===== src/rtl/teller_if.sv =====
// Customer handshake and teller status bundle between the queue/display side and
// teller_dispatcher. The master drives customers and shift presence; the slave reports status.
interface teller_if #(
  parameter int SVC_W = 4,
  parameter int CNT_W = 8
);
  logic [2:0]       teller_present;
  logic             cust_valid;
  logic [SVC_W-1:0] cust_svc_len;
  logic             cust_ready;
  logic             dispatch_valid;
  logic [1:0]       dispatch_id;
  logic [2:0]       done_mask;
  logic [2:0]       teller_busy;
  logic [2:0]       num_tellers;
  logic [CNT_W-1:0] total_served;

  modport master (
    output teller_present, cust_valid, cust_svc_len,
    input  cust_ready, dispatch_valid, dispatch_id, done_mask,
           teller_busy, num_tellers, total_served
  );

  modport slave (
    input  teller_present, cust_valid, cust_svc_len,
    output cust_ready, dispatch_valid, dispatch_id, done_mask,
           teller_busy, num_tellers, total_served
  );
endinterface


===== src/rtl/teller_dispatcher.sv =====
// Three-teller service tracker: assigns queue-head customers to idle tellers, times service,
// and reports open/busy/done status. Define TELLER_RR_EN for round-robin grant instead of fixed priority.
//
// state   | meaning
// ST_OFF  | teller not on shift, cannot accept customers
// ST_IDLE | teller open and free, may be granted a customer
// ST_BUSY | serving a customer, timer counts down to 1
module teller_dispatcher #(
  parameter int SVC_W = 4,
  parameter int CNT_W = 8
) (
  input  logic    clk,
  input  logic    rst_n,
  teller_if.slave bus
);

  typedef enum logic [1:0] {
    ST_OFF  = 2'd0,
    ST_IDLE = 2'd1,
    ST_BUSY = 2'd2
  } st_e;

  st_e              state_q [3];
  st_e              state_d [3];
  logic [SVC_W-1:0] timer_q [3];
  logic [SVC_W-1:0] timer_d [3];

  logic [2:0]       idle;
  logic [2:0]       busy;
  logic [2:0]       open;
  logic [2:0]       done_d;
  logic [2:0]       done_q;
  logic             xfer;
  logic             grant_found;
  logic [1:0]       grant_idx;
  logic [1:0]       grant_start;
  logic [2:0]       cand;
  logic [SVC_W-1:0] svc_eff;
  logic             dv_q;
  logic [1:0]       id_q;
  logic [CNT_W-1:0] total_q;
  logic [1:0]       done_cnt;

`ifdef TELLER_RR_EN
  logic [1:0] rr_ptr_q;

  // Pointer starts at 2 so the first search begins at teller 0.
  assign grant_start = (rr_ptr_q == 2'd2) ? 2'd0 : rr_ptr_q + 2'd1;

  always_ff @(posedge clk or negedge rst_n) begin
    if (!rst_n) begin
      rr_ptr_q <= 2'd2;
    end else if (xfer) begin
      rr_ptr_q <= grant_idx;
    end
  end
`else
  assign grant_start = 2'd0;
`endif

  // State register
  always_ff @(posedge clk or negedge rst_n) begin
    if (!rst_n) begin
      for (int i = 0; i < 3; i++) begin
        state_q[i] <= ST_OFF;
        timer_q[i] <= '0;
      end
    end else begin
      for (int i = 0; i < 3; i++) begin
        state_q[i] <= state_d[i];
        timer_q[i] <= timer_d[i];
      end
    end
  end

  // Output decode from registered state only, so cust_ready never depends on cust_valid.
  always_comb begin
    idle   = '0;
    busy   = '0;
    open   = '0;
    done_d = '0;
    for (int i = 0; i < 3; i++) begin
      idle[i]   = (state_q[i] == ST_IDLE);
      busy[i]   = (state_q[i] == ST_BUSY);
      open[i]   = (state_q[i] != ST_OFF);
      done_d[i] = (state_q[i] == ST_BUSY) && (timer_q[i] == SVC_W'(1));
    end
  end

  always_comb begin
    grant_found = 1'b0;
    grant_idx   = 2'd0;
    cand        = 3'd0;
    for (int k = 0; k < 3; k++) begin
      cand = {1'b0, grant_start} + 3'(k);
      if (cand >= 3'd3) cand = cand - 3'd3;
      if (!grant_found && idle[cand[1:0]]) begin
        grant_found = 1'b1;
        grant_idx   = cand[1:0];
      end
    end
  end

  assign xfer    = bus.cust_valid & (|idle);
  assign svc_eff = (bus.cust_svc_len == '0) ? SVC_W'(1) : bus.cust_svc_len;

  // Next-state: a granted teller goes BUSY even if its presence drops in the same cycle.
  always_comb begin
    for (int i = 0; i < 3; i++) begin
      state_d[i] = state_q[i];
      timer_d[i] = timer_q[i];
      case (state_q[i])
        ST_OFF: begin
          if (bus.teller_present[i]) state_d[i] = ST_IDLE;
        end
        ST_IDLE: begin
          if (xfer && (grant_idx == 2'(i))) begin
            state_d[i] = ST_BUSY;
            timer_d[i] = svc_eff;
          end else if (!bus.teller_present[i]) begin
            state_d[i] = ST_OFF;
          end
        end
        ST_BUSY: begin
          if (timer_q[i] == SVC_W'(1)) begin
            state_d[i] = bus.teller_present[i] ? ST_IDLE : ST_OFF;
            timer_d[i] = '0;
          end else begin
            timer_d[i] = timer_q[i] - SVC_W'(1);
          end
        end
        default: begin
          state_d[i] = ST_OFF;
          timer_d[i] = '0;
        end
      endcase
    end
  end

  assign done_cnt = 2'(done_q[0]) + 2'(done_q[1]) + 2'(done_q[2]);

  always_ff @(posedge clk or negedge rst_n) begin
    if (!rst_n) begin
      dv_q    <= 1'b0;
      id_q    <= 2'd0;
      done_q  <= '0;
      total_q <= '0;
    end else begin
      dv_q <= xfer;
      if (xfer) id_q <= grant_idx;
      done_q  <= done_d;
      total_q <= total_q + CNT_W'(done_cnt);
    end
  end

  assign bus.cust_ready     = |idle;
  assign bus.dispatch_valid = dv_q;
  assign bus.dispatch_id    = id_q;
  assign bus.done_mask      = done_q;
  assign bus.teller_busy    = busy;
  assign bus.num_tellers    = open;
  assign bus.total_served   = total_q;

endmodule


===== src/flat_wrapper.sv =====
// flat-port wrapper written by rule: the top's interface ports become plain ports
module teller_dispatcher_flat 
#(
  parameter int SVC_W = 4,
  parameter int CNT_W = 8
)
  (clk, rst_n, bus_teller_present, bus_cust_valid, bus_cust_svc_len, bus_cust_ready, bus_dispatch_valid, bus_dispatch_id, bus_done_mask, bus_teller_busy, bus_num_tellers, bus_total_served);
  teller_if #(.SVC_W(SVC_W), .CNT_W(CNT_W)) bus_i ();
  input  logic clk;
  input  logic rst_n;
  input wire logic [$bits(bus_i.teller_present)-1:0] bus_teller_present;
  input wire logic [$bits(bus_i.cust_valid)-1:0] bus_cust_valid;
  input wire logic [$bits(bus_i.cust_svc_len)-1:0] bus_cust_svc_len;
  output wire logic [$bits(bus_i.cust_ready)-1:0] bus_cust_ready;
  output wire logic [$bits(bus_i.dispatch_valid)-1:0] bus_dispatch_valid;
  output wire logic [$bits(bus_i.dispatch_id)-1:0] bus_dispatch_id;
  output wire logic [$bits(bus_i.done_mask)-1:0] bus_done_mask;
  output wire logic [$bits(bus_i.teller_busy)-1:0] bus_teller_busy;
  output wire logic [$bits(bus_i.num_tellers)-1:0] bus_num_tellers;
  output wire logic [$bits(bus_i.total_served)-1:0] bus_total_served;
  assign bus_i.teller_present = bus_teller_present;
  assign bus_i.cust_valid = bus_cust_valid;
  assign bus_i.cust_svc_len = bus_cust_svc_len;
  assign bus_cust_ready = bus_i.cust_ready;
  assign bus_dispatch_valid = bus_i.dispatch_valid;
  assign bus_dispatch_id = bus_i.dispatch_id;
  assign bus_done_mask = bus_i.done_mask;
  assign bus_teller_busy = bus_i.teller_busy;
  assign bus_num_tellers = bus_i.num_tellers;
  assign bus_total_served = bus_i.total_served;
  teller_dispatcher #(.SVC_W(SVC_W), .CNT_W(CNT_W)) u_core (.clk(clk), .rst_n(rst_n), .bus(bus_i));
endmodule

===== config.mk =====
export PLATFORM = ihp-sg13g2
export DESIGN_NAME = teller_dispatcher_flat
export DESIGN_NICKNAME = d
export VERILOG_FILES = /design/src/rtl/teller_if.sv /design/src/rtl/teller_dispatcher.sv /design/src/flat_wrapper.sv
export SDC_FILE = /design/constraint.sdc
export NUM_CORES = 1
export LEC_CHECK = 0
export BUFFER_PORTS_ARGS = -buffer_cell sg13g2_buf_2
export CAP_MARGIN = 10
export CORE_ASPECT_RATIO = 0.7
export CORE_MARGIN = 20
export CORE_UTILIZATION = 40
export CTS_CLUSTER_DIAMETER = 80
export DETAILED_ROUTE_END_ITERATION = 12
export GPL_TIMING_DRIVEN = 0
export HOLD_SLACK_MARGIN = 0.05
export MAX_ROUTING_LAYER = Metal4
export PLACE_DENSITY_LB_ADDON = 0.15
export SYNTH_ARGS = -nofsm -noshare
export SYNTH_HDL_FRONTEND = slang
export SYNTH_SLANG_ARGS = --single-unit

===== constraint.sdc =====
create_clock -name clk -period 1.26 [get_ports clk]
set_clock_uncertainty 0.1 [all_clocks]
set_input_delay 0.063 -clock clk [delete_from_list [all_inputs] [get_ports clk]]
set_output_delay 0.063 -clock clk [all_outputs]
set_load 0.02 [all_outputs]

* After elaboration in Yosys (flattened, before gate mapping) *
Index checks and enable logic that the tools add are counted.

storage, ports and cells
  bits in registers = 32
  bits of input ports = 10
  output and inout bits = 21
  word-level logic and storage cells = 100

operators by class
  $add $sub $neg = 6
  eq/ne operators = 23
  muxes and demuxes = 32
  bitwise gates (word level) = 4
  reductions and logical operators = 25

operators by type and width
  kind                 number
  $pmux 4 s3           3
  $mux 4               7
  $mux 2               13
  $pmux 2 s3           3
  $eq 4x1->1 const B   3
  $ne 2x2->1 const B   6
  $sub 4x1->4 const B  3
  $ne 3x3->1 const B   3
  $reduce_and 3->1     3
  $add 8x2->8          1
  $eq 2x1->1 const B   4
  $eq 2x2->1 const B   4
  $logic_and 1x1->1    8
  $logic_not 2->1      4
  $mux 1               6
  $ne 2x1->1 const B   3
  $reduce_and 2->1     3
  $reduce_bool 2->1    3
  $logic_not 4->1      1
  $not 1->1            3
  $reduce_or 3->1      1
  $add 1x1->2          1
  $add 2x1->2          1
  $logic_not 1->1      2
  $and 1x1->1          1

* Logic depth before layout (Yosys ltp) *
Gate-level depths: netlist of the first run.

  word-level depth = 12
  gate-level depth with buffers = 5

* Worst setup path after synthesis of the first run *
OpenSTA, ideal clock, no wires.

  path type = reg-to-reg
  from = reg u_core.done_q[1] (netlist: u_core.bus.done_mask[1])
  to = reg u_core.total_q[3] (netlist: u_core.bus.total_served[3])
  setup time = 0.126 ns
  arrival time = 0.820 ns
  required time = 1.034 ns
  path slack = 0.214 ns
  cell stages (with the launch flop) = 6
  period minus slack after synthesis = 1.046 ns
  path through = dfrbpq_1 > and4_2 > a221oi_1 > buf_4 > a21oi_2 > xor2_1

on the way
  cells in the longest elaborated chain, start to end = 3

ends and longest elaborated chain
  element                 line                      RTL
  start, declared         teller_dispatcher.sv:32   logic [2:0] done_q;
  start signal, assigned  teller_dispatcher.sv:151  done_q <= done_d;
  $add 1x1->2             teller_dispatcher.sv:140  assign done_cnt = 2'(done_q[0]) + 2'(done_q[1]) + 2'(done_q[2]);
  $add 2x1->2             teller_dispatcher.sv:140
  $add 8x2->8             teller_dispatcher.sv:152  total_q <= total_q + CNT_W'(done_cnt);
  end signal, assigned    teller_dispatcher.sv:152
  end, declared           teller_dispatcher.sv:41   logic [CNT_W-1:0] total_q;

No other way between the ends.
A chain may end at the register's enable or synchronous reset.

* Final worst setup path of the first run *
  from = in bus_cust_valid
  to = reg u_core.timer_q[2] (netlist name)

on the way
  cells in the longest elaborated chain, start to end = 4

ends and longest elaborated chain
  element                        line                      RTL
  start, declared                flat_wrapper.sv:12        input wire logic [$bits(bus_i.cust_valid)-1:0] bus_cust_valid;
  $and 1x1->1                    teller_dispatcher.sv:104  assign xfer = bus.cust_valid & (|idle);
  $logic_and 1x1->1              teller_dispatcher.sv:117  if (xfer && (grant_idx == 2'(i))) begin
  $ne 2x2->1 (no line)           n/a
  $reduce_and 2->1 (no line)     n/a
  end signal, assigned by index  teller_dispatcher.sv:71   timer_q[i] <= timer_d[i];
  end, declared                  teller_dispatcher.sv:25   logic [SVC_W-1:0] timer_q [3];

No other way between the ends.

==> metrics.cfg, run 1 <==
[status]
status=finished clean

[floorplan]
start_util=0.439
die_y_um=114
die_area_um2=16700
io_pins=31
nWellTaps=0
rows=18
fp.dieW_um=146
fp.coreArea_um2=7190

[setup_path]
cp.arrival_ps=1210
path_max_fanout=8
start_kind=primary input
rrSetupSlack_ps=140
required_ps=1260
reg2reg_depth=4
endpoint_kind=register
rr_startpoint=u_core.state_q[3]$_DFFE_PN0P_
worstSetupPathType=in2reg
r2r_end=u_core.timer_q[2]$_DFFE_PN0P_

[sta]
fin_crit_sh=0.957
finalHoldViolCount=0
worst_pin_slew_ps=305
rsz0062_at_grt=no
slew_headroom=0.878
fmax_ghz=0.829
setup_violations=0
final-max-slew-violation-count=0
drv_fanout=0
tns_ps=0
fin_crit_ps=1210

[drt]
drtIter0Drc=51
viasPerCell=6.08
vias=1521
wl_per_cell_um=24.4
final_antenna_net_count=0
drc_errors=0
dr.pass1.iters=4
routed_wirelength_um=6100

[synth]
avgSynthCellArea_um2=16.2
synth_common_cells=32 x dfrbpq_1, 19 x o21ai_1, 15 x inv_1
syn_inst=195
synth_area_leaders=dfrbpq_1 50%, o21ai_1 5.5%, a21o_1 5.2%, a22oi_1 3.8%, a21oi_1 3.5%
yosysMostFrequentCell=dfrbpq_1
seq_area_frac_synth=0.497
yosys.area.top_type=dfrbpq_1
synth_ff_type=dfrbpq_1
yosys.area.top_type_share=0.497
synth-seq-cells=32
synth_nets=205
netlist_area_um2=3150
synth_cell_type_count=27
ys_warn_count=1

[placed_design]
port_buffers=30
place_inst=234
dp_hpwl_um=4630
dpl_cell_area_um2=3490
gp_congestion=0.605

[cts]
clockRootBuffer=buf_4
path_clk_slew_ps=40
clkLatencyLatePin_ps=230
htreeDepth=3
clockBufferDepth=2
cts_made_buffers=9
cts_tree=built
cts.sinks=32

[power]
power_density_nw_per_um2=993
vdd_drop_max_mv=7.89
p_leak_nw=235

[layout]
syn2layout_area_growth_pct=18.7
drive_gt1_frac=0.192
final_net_count=262
fin_area_um2=3740
final_cell_count_no_fill=250
fillers=415
antenna_cells=0

[grt]
grt_pass1_wl_um=10000
grt_pass1_vias=1687
grt_max_degree=9
antenna_found_initial=0
overflow=0
track_usage=0.0758

[flow_run]
maxCapViolCount=0

[hold_path]
hold_path.class=in2async

## through the flow
stage / util / worst slack, ps / hold WS [ps] / power (mW)
2_1_floorplan: - / 214 / 42.4 / 2.84
3_3_place_gp: 0.477 / 139 / 107 / 3.18
3_5_place_dp: 0.486 / 141 / 113 / 3.21
4_1_cts: 0.520 / 35.3 / 63.6 / 3.73
5_1_grt: 0.520 / 12.4 / 68.9 / 3.93
6_report: 0.520 / 53.6 / 67.4 / 3.71
## cells by family after synthesis
kind of cell	count (synthesis)	share of synthesized area
AND/OR/NAND/NOR	74	0.212
buffers and inverters	21	0.0495
multiplexers	1	0.00576
flip-flops	32	0.497
AO/OA/AOI/OAI	57	0.189
XOR/XNOR	10	0.0461
## critical path: stages
cell	delay, ps
dlygate4sd3_1	340
buf_2	70
buf_2	70
buf_1	160
nand3_1	260
a22oi_1	150
o21ai_1	80
## registers in the layout (all words and copies together), names as in the netlist
| signal | count |
|---|---|
| u_core.bus.dispatch_id | 2 |
| u_core.state_q | 6 |
| u_core.timer_q | 12 |
| u_core.bus.done_mask | 3 |
| u_core.bus.dispatch_valid | 1 |
| u_core.bus.total_served | 8 |
## area by class of cell
cell class	count	area (um2)	area share
sequential	32	1570	0.419
buffer	6	74.4	0.0199
multi-input combinational	142	1430	0.383
inverter	15	81.6	0.0218
timing repair buffer	46	454	0.121
clock buffer	9	131	0.0349
## worst max-delay path by stage
| stage | start | end | slack (ps) | cells past startpoint |
|---|---|---|---|---|
| after CTS | u_core.state_q[1]$_DFFE_PN0P_ | bus_cust_ready | 40 | 5 |
| after global placement | u_core.state_q[2]$_DFFE_PN0P_ | u_core.timer_q[5]$_DFFE_PN0P_ | 140 | 4 |
| after global routing | u_core.state_q[0]$_DFFE_PN0P_ | bus_cust_ready | 10 | 4 |
| final | bus_cust_valid | u_core.timer_q[2]$_DFFE_PN0P_ | 50 | 7 |
| after detailed placement | u_core.state_q[1]$_DFFE_PN0P_ | u_core.timer_q[3]$_DFFE_PN0P_ | 140 | 6 |
| after floorplan | u_core.bus.done_mask[1]$_DFF_PN0_ | u_core.bus.total_served[3]$_DFF_PN0_ | 210 | 5 |
## routing by layer
| layer | global-route usage | vias to the layer above | wire length (um) |
|---|---|---|---|
| Metal3 | 0.0938 | 6 | 2940 |
| Metal1 | - | 813 | - |
| Metal2 | 0.127 | 702 | 3140 |
| Metal5 | - | - | 0 |
| Metal4 | 0 | 0 | 17 |
## power breakdown
group	switching (mW)	internal, mW
clock	0.236	0.260
combinational	0.602	0.523
sequential	0.227	1.87
## what timing repair did
| item | 4_1_cts | 5_1_grt |
|---|---|---|
| hold endpoints to repair | 12 | 0 |
| endpoints found under the setup margin | 0 | 1 |
| setup buffers | 0 | 0 |
| hold buffers | 7 | 0 |
| resized for setup | 0 | 2 |
## cell usage in the layout (no fill, tap or decap), drive strengths merged
| master | count |
|---|---|
| nand3b | 3 |
| mux2 | 1 |
| and4 | 3 |
| nand2 | 13 |
| buf | 54 |
| nor4 | 2 |
| dlygate4sd3 | 7 |
| nor3 | 6 |
| nand4 | 3 |
| a21o | 13 |
| xor2 | 6 |
| nor2b | 7 |
| dfrbpq | 32 |
| or2 | 8 |
| a22oi | 11 |
| xnor2 | 4 |
| nand2b | 8 |
| a221oi | 1 |
| inv | 15 |
| nor2 | 9 |
| o21ai | 19 |
| and2 | 6 |
| nand3 | 6 |
| a21oi | 13 |
Note: power is estimated with default switching activity, not from simulation.
==> run 2, diff against run 1 <==
- SETUP_SLACK_MARGIN: default -> 0.3
==> metrics.cfg, run 2 (synthesis results as in run 1) <==
[layout]
final_cell_mix=56 x buf_1, 33 x buf_2, 22 x dfrbpq_1  ; was 32 x buf_2, 32 x dfrbpq_1, 19 x o21ai_1
largest_reg_flops=12  ; unchanged
fillers=393  ; was 415
drive_gt1_frac=0.297  ; was 0.192
layout_commonest_cell=buf_1
final_net_count=315  ; was 262
syn2layout_area_growth_pct=45.3  ; was 18.7%
largest_register=u_core.timer_q  ; unchanged
antenna_cells=0  ; unchanged
final_cell_count_no_fill=310  ; was 250

[power]
power_density_nw_per_um2=966  ; was 993 nW/um2
pwr-share-comb=0.389  ; was 0.303
total_power_mw=4.42  ; was 3.71 mW
seqPwrFrac=0.477  ; was 0.563
sw_frac_of_total=0.295  ; was 0.287
clockPowerShare=0.134  ; about the same
p_int_mw=3.12  ; was 2.65 mW
power_switching_mw=1.30  ; was 1.07 mW
p_leak_nw=194  ; was 235 nW
vdd_drop_max_mv=8.47  ; was 7.89 mV

[sta]
final-max-slew-violation-count=0  ; unchanged
drv_fanout=0  ; unchanged
slew_headroom=0.899  ; was 0.878
worst_pin_slew_ps=254  ; was 305 ps
fin_ws_ps=215  ; was 53.6 ps
hold_ws_ps=46.7  ; was 67.4 ps
tns_ps=0  ; unchanged
setup_violations=0  ; unchanged
rsz0062_at_grt=yes  ; was no
fin_crit_sh=0.829  ; was 0.957
fin_crit_ps=1050  ; was 1210 ps
fmax_ghz=0.957  ; was 0.829 GHz
finalHoldViolCount=0  ; unchanged

[drt]
wl_metal2_um=3940  ; was 3140 um
wl_per_cell_um=24.0  ; was 24.4 um
drc_errors=0  ; unchanged
final_antenna_net_count=0  ; unchanged
viasPerCell=5.81  ; was 6.08
vias=1801  ; was 1521
drtIter0Drc=69  ; was 51
dr.pass1.iters=4  ; unchanged
routed_wirelength_um=7440  ; was 6100 um
dr_wl_metal4_um=91  ; was 17 um
metal3RoutedLength_um=3420  ; was 2940 um

[floorplan]
die_y_um=114  ; unchanged
fp.dieW_um=146  ; unchanged
nWellTaps=0  ; unchanged
io_pins=31  ; unchanged
die_area_um2=16700  ; unchanged
fp.coreArea_um2=7190  ; unchanged
rows=18  ; unchanged
start_util=0.439  ; unchanged

[cts]
clkLatencyLatePin_ps=230  ; about the same
path_clk_slew_ps=40  ; about the same
clockBufferDepth=2  ; unchanged
cts.sinks=32  ; unchanged
htreeDepth=3  ; unchanged
clockRootBuffer=buf_4  ; unchanged
cts_made_buffers=9  ; unchanged
cts_tree=built  ; unchanged

[setup_path]
start_kind=register  ; was primary input
slowest_stage=dfrbpq_2  ; was dlygate4sd3_1
required_ps=1270  ; was 1260 ps
cp.arrival_ps=1050  ; was 1210 ps
path_max_fanout=8  ; unchanged
worstSetupPathType=reg2reg  ; was in2reg
rrSetupSlack_ps=210  ; was 140 ps
endpoint_kind=register  ; unchanged
crit_chain=and4_2 -> a221oi_1 -> buf_4 -> a21oi_2 -> xor2_1  ; was dlygate4sd3_1 -> buf_2 -> buf_2 -> buf_1 -> nand3_1 -> a22oi_1 -> o21ai_1
max_stage_delay_ps=210  ; was 340 ps

[placed_design]
place_inst=234  ; unchanged
pre_cts_slack_ps=134  ; was 141 ps
dp_hpwl_um=4660  ; was 4630 um
gp_congestion=0.604  ; was 0.605
port_buffers=30  ; unchanged

[hold_path]
hold_path.class=in2async  ; unchanged

[grt]
metal3_usage=0.101  ; was 0.0938
overflow=0  ; unchanged
grt_util_metal2=0.154  ; was 0.127
antenna_found_initial=0  ; unchanged
grt_busiest_layer=Metal2  ; unchanged
grt_pass1_wl_um=11300  ; was 10000 um
grt_max_degree=9  ; unchanged
grtUsagemetal4=0  ; unchanged
grt_pass1_vias=1836  ; was 1687
track_usage=0.0868  ; was 0.0758

[status]
status=finished clean  ; unchanged

[flow_run]
maxCapViolCount=0  ; unchanged

==> run 2: cell count changes in the layout (fill, tap and decap cells not counted), sizes merged <==
cell	delta
dlygate4sd3	+3
buf	+57
==> run 2: worst paths after layout <==
kind	startpoint	to	cells past startpoint
max	u_core.bus.done_mask[1]$_DFF_PN0_	u_core.bus.total_served[3]$_DFF_PN0_	5
min	rst_n	u_core.bus.total_served[4]$_DFF_PN0_	2
max reg2reg	u_core.bus.done_mask[1]$_DFF_PN0_	u_core.bus.total_served[3]$_DFF_PN0_	5
min reg2reg	u_core.bus.total_served[1]$_DFF_PN0_	u_core.bus.total_served[1]$_DFF_PN0_	1
max in group asynchronous	rst_n	u_core.bus.total_served[1]$_DFF_PN0_	4
min in group clk	bus_cust_valid	u_core.state_q[4]$_DFFE_PN0P_	4
==> run 2: repair_timing <==
action                                  CTS  global route
pin swaps                                12            27
endpoints found under the setup margin   29            33
cloned                                    0             0
gates resized for setup                  30            29
endpoints found under the hold margin    11             0
setup buffers                            31            19
hold buffers                             10             0
==> run 2: power groups by stage <==
stage	Clock, mW	Combinational, mW	Sequential (mW)
after floorplan	0	0.735	2.11
after global placement	0	1.08	2.11
after detailed placement	0	1.11	2.11
after CTS	0.600	1.45	2.09
after global routing	0.644	1.86	2.14
final	0.593	1.72	2.11
==> run 2: worst max-delay path: cells and delay by family, from the launching register on <==
kind / cells / cell delay [ps]
flops: 1 / 210
xor+xnor: 1 / 110
compound gates: 2 / 170
buf+inv: 1 / 120
simple gates: 1 / 210
==> run 2: final cells by class <==
cell class | count | area, um2 | share of cell area
Sequential cell | 32 | 1590 | 0.346
Multi-Input combinational cell | 142 | 1540 | 0.337
Timing Repair Buffer | 99 | 1050 | 0.230
Clock buffer | 16 | 181 | 0.0396
Buffer | 6 | 109 | 0.0238
Inverter | 15 | 103 | 0.0226
==> run 2: metal layers <==
layer / up-vias / share of wire
Metal5: - / 0
Metal4: 0 / 0.012
Metal3: 21 / 0.46
Metal2: 848 / 0.53
Metal1: 932 / -
==> run 2: stage by stage <==
stage / instance area, um2 / util
final: 4580 / 0.637
after global routing: 4580 / 0.637
after CTS: 4260 / 0.593
after detailed placement: 3500 / 0.487
after global placement: 3430 / 0.478
after floorplan: 3160 / -
==> run 3, diff against run 2 <==
- ABC_AREA: default -> 1
- clock period: 1.26 -> 1 ns (I/O delays scaled with it)
==> metrics.cfg, run 3 <==
[power]
p_int_mw=4.15  ; was 3.12 mW
power_switching_mw=1.89  ; was 1.30 mW
power_density_nw_per_um2=1290  ; was 966 nW/um2
p_leak_nw=187  ; was 194 nW
pwr-share-comb=0.439  ; was 0.389
seqPwrFrac=0.440  ; was 0.477
vdd_drop_max_mv=12.6  ; was 8.47 mV
total_power_mw=6.04  ; was 4.42 mW
clockPowerShare=0.121  ; was 0.134
sw_frac_of_total=0.313  ; was 0.295

[layout]
antenna_cells=0  ; unchanged
fillers=348  ; was 393
fin_area_um2=4670  ; was 4580 um2
largest_reg_flops=12  ; unchanged
largest_register=u_core.timer_q  ; unchanged
syn2layout_area_growth_pct=55.5  ; was 45.3%
final_cell_mix=53 x buf_1, 29 x buf_2, 26 x inv_1  ; was 56 x buf_1, 33 x buf_2, 22 x dfrbpq_1
drive_gt1_frac=0.436  ; was 0.297
final_cell_count_no_fill=326  ; was 310
layout_commonest_cell=buf_1  ; unchanged
final_net_count=331  ; was 315
fin_util=0.665  ; was 0.637

[synth]
synth_cell_type_count=23  ; was 27
seq_area_frac_synth=0.522  ; was 0.497
ys_warn_count=1  ; unchanged
syn_inst=203  ; was 195
yosys.area.top_type=dfrbpq_1  ; unchanged
yosys.area.top_type_share=0.522  ; was 0.497
netlist_area_um2=3000  ; was 3150 um2
yosysMostFrequentCell=inv_1  ; was dfrbpq_1
synth_ff_type=dfrbpq_1  ; unchanged
synth-seq-cells=32  ; unchanged
synth_area_leaders=dfrbpq_1 52%, nand2_1 7.7%, inv_1 6.3%, o21ai_1 5.1%, a21oi_1 4.2%  ; was dfrbpq_1 50%, o21ai_1 5.5%, a21o_1 5.2%, a22oi_1 3.8%, a21oi_1 3.5%
synth_nets=213  ; was 205
synth_common_cells=35 x inv_1, 32 x dfrbpq_1, 32 x nand2_1  ; was 32 x dfrbpq_1, 19 x o21ai_1, 15 x inv_1
avgSynthCellArea_um2=14.8  ; was 16.2 um2

[setup_path]
r2r_end=u_core.bus.total_served[1]$_DFF_PN0_  ; was u_core.bus.total_served[3]$_DFF_PN0_
start_kind=register  ; unchanged
rr_startpoint=u_core.bus.done_mask[0]$_DFF_PN0_  ; was u_core.bus.done_mask[1]$_DFF_PN0_
cp_top_family=buffers and inverters  ; was flip-flops
slowest_stage=dfrbpq_2  ; unchanged
crit_top_cell=buf_1
rrSetupSlack_ps=-360  ; was 210 ps
reg2reg_depth=13  ; was 5
crit_chain=nand2_2 -> nand3_1 -> nand2_2 -> nor2b_2 -> buf_1 -> buf_1 -> buf_1 -> buf_1 -> buf_1 -> buf_1 -> buf_1 -> buf_1 -> xor2_1  ; was and4_2 -> a221oi_1 -> buf_4 -> a21oi_2 -> xor2_1
startpoint=u_core.bus.done_mask[0]$_DFF_PN0_  ; was u_core.bus.done_mask[1]$_DFF_PN0_
crit_buf_inv=8  ; was 1
path_max_fanout=4  ; was 8
endpoint_kind=register  ; unchanged
worstSetupPathType=reg2reg  ; unchanged
cp.arrival_ps=1360  ; was 1050 ps
required_ps=1000  ; was 1270 ps
max_stage_delay_ps=220  ; was 210 ps
path_depth=13  ; was 5
crit_end=u_core.bus.total_served[1]$_DFF_PN0_  ; was u_core.bus.total_served[3]$_DFF_PN0_

[sta]
hold_ws_ps=-10.3  ; was 46.7 ps
slew_headroom=0.899  ; about the same
rsz0062_at_grt=yes  ; unchanged
final-max-slew-violation-count=0  ; unchanged
fmax_ghz=0.737  ; was 0.957 GHz
finalHoldViolCount=1  ; was 0
fin_crit_sh=1.36  ; was 0.829
fin_ws_ps=-356  ; was 215 ps
setup_violations=22  ; was 0
worst_pin_slew_ps=254  ; about the same
drv_fanout=0  ; unchanged
tns_ps=-2710  ; was 0 ps
fin_crit_ps=1360  ; was 1050 ps

[grt]
grt_max_degree=9  ; unchanged
track_usage=0.0842  ; was 0.0868
antenna_found_initial=0  ; unchanged
grt_pass1_wl_um=10600  ; was 11300 um
overflow=0  ; unchanged
grt_pass1_vias=1746  ; was 1836

[floorplan]
rows=18  ; unchanged
fp.dieW_um=144  ; was 146 um
io_pins=31  ; unchanged
nWellTaps=0  ; unchanged
fp.coreArea_um2=7020  ; was 7190 um2
die_y_um=112  ; was 114 um
start_util=0.428  ; was 0.439
die_area_um2=16100  ; was 16700 um2

[placed_design]
dp_hpwl_um=4320  ; was 4660 um
port_buffers=30  ; unchanged
dpl_cell_area_um2=3380  ; was 3500 um2
place_inst=238  ; was 234
gp_congestion=0.606  ; was 0.604
pre_cts_slack_ps=-382  ; was 134 ps

[drt]
vias=1774  ; was 1801
drc_errors=0  ; unchanged
routed_wirelength_um=7150  ; was 7440 um
dr.pass1.iters=4  ; unchanged
viasPerCell=5.44  ; was 5.81
wl_per_cell_um=21.9  ; was 24.0 um
final_antenna_net_count=0  ; unchanged
drtIter0Drc=75  ; was 69

[cts]
path_clk_slew_ps=40  ; about the same
cts_tree=built  ; unchanged
htreeDepth=3  ; unchanged
cts.sinks=32  ; unchanged
cts_made_buffers=9  ; unchanged
clockBufferDepth=2  ; unchanged
clkLatencyLatePin_ps=230  ; about the same
ctsHoldBuffers=6  ; was 10
clockRootBuffer=buf_4  ; unchanged

[status]
status=finished with violations  ; was finished clean
violations=hold timing, setup timing

[hold_path]
hold_path.class=in2reg  ; was in2async

[flow_run]
maxCapViolCount=0  ; unchanged

run 3: cells by family (layout without fill, tap and decap cells):
family	count (synthesis)	in the layout	synth area share
flip-flops	32	32	0.522
AND/OR/NAND/NOR	82	82	0.234
XOR/XNOR	6	6	0.0290
buffers and inverters	41	164	0.0792
AO/OA/AOI/OAI	42	42	0.135
run 3: per-layer routing:
metal	share of wire	routed length (um)	track usage
Metal5	0	0	-
Metal4	0.044	317	0
Metal3	0.43	3060	0.101
Metal2	0.53	3770	0.146
run 3: how the worst min path moves through the flow:
stage	from	to	slack, ps	depth (start not counted)
after floorplan	bus_teller_present[0]	u_core.state_q[4]$_DFFE_PN0P_	30	2
after global placement	bus_teller_present[0]	u_core.state_q[4]$_DFFE_PN0P_	90	3
after detailed placement	bus_teller_present[0]	u_core.state_q[4]$_DFFE_PN0P_	100	3
after CTS	bus_cust_valid	u_core.bus.dispatch_valid$_DFF_PN0_	-30	3
after global routing	bus_cust_valid	u_core.bus.dispatch_valid$_DFF_PN0_	-30	3
final	bus_cust_valid	u_core.bus.dispatch_valid$_DFF_PN0_	-10	3
run 3: worst register-to-register path: stages (launching register included):
cell and delay [ps]:
dfrbpq_2 220, nand2_2 100, nand3_1 70, nand2_2 60, nor2b_2 70, buf_1 80
buf_1 60, buf_1 60, buf_1 60, buf_1 60, buf_1 70, buf_1 70
buf_1 70, xor2_1 90
run 3: power by group through the flow:
stage | combinational, mW | sequential (mW) | clock [mW]
2_1_floorplan | 1.08 | 2.64 | 0
3_3_place_gp | 1.58 | 2.61 | 0
3_5_place_dp | 1.61 | 2.60 | 0
4_1_cts | 2.26 | 2.61 | 0.729
5_1_grt | 2.88 | 2.69 | 0.789
6_report | 2.65 | 2.66 | 0.732
run 3: repair_timing:
item | in CTS | in global routing
endpoints found under the setup margin | 54 | 50
setup buffers | 52 | 14
pin swaps | 25 | 12
endpoints found under the hold margin | 15 | 2
gates resized for setup | 54 | 31
run 3: layout make-up:
type                       instances  area [um2]  area share
sequential                        32        1610       0.344
timing repair buffer             107        1290       0.276
clock buffer                      16         181      0.0389
inverter                          41         272      0.0583
multi-input combinational        130        1320       0.283
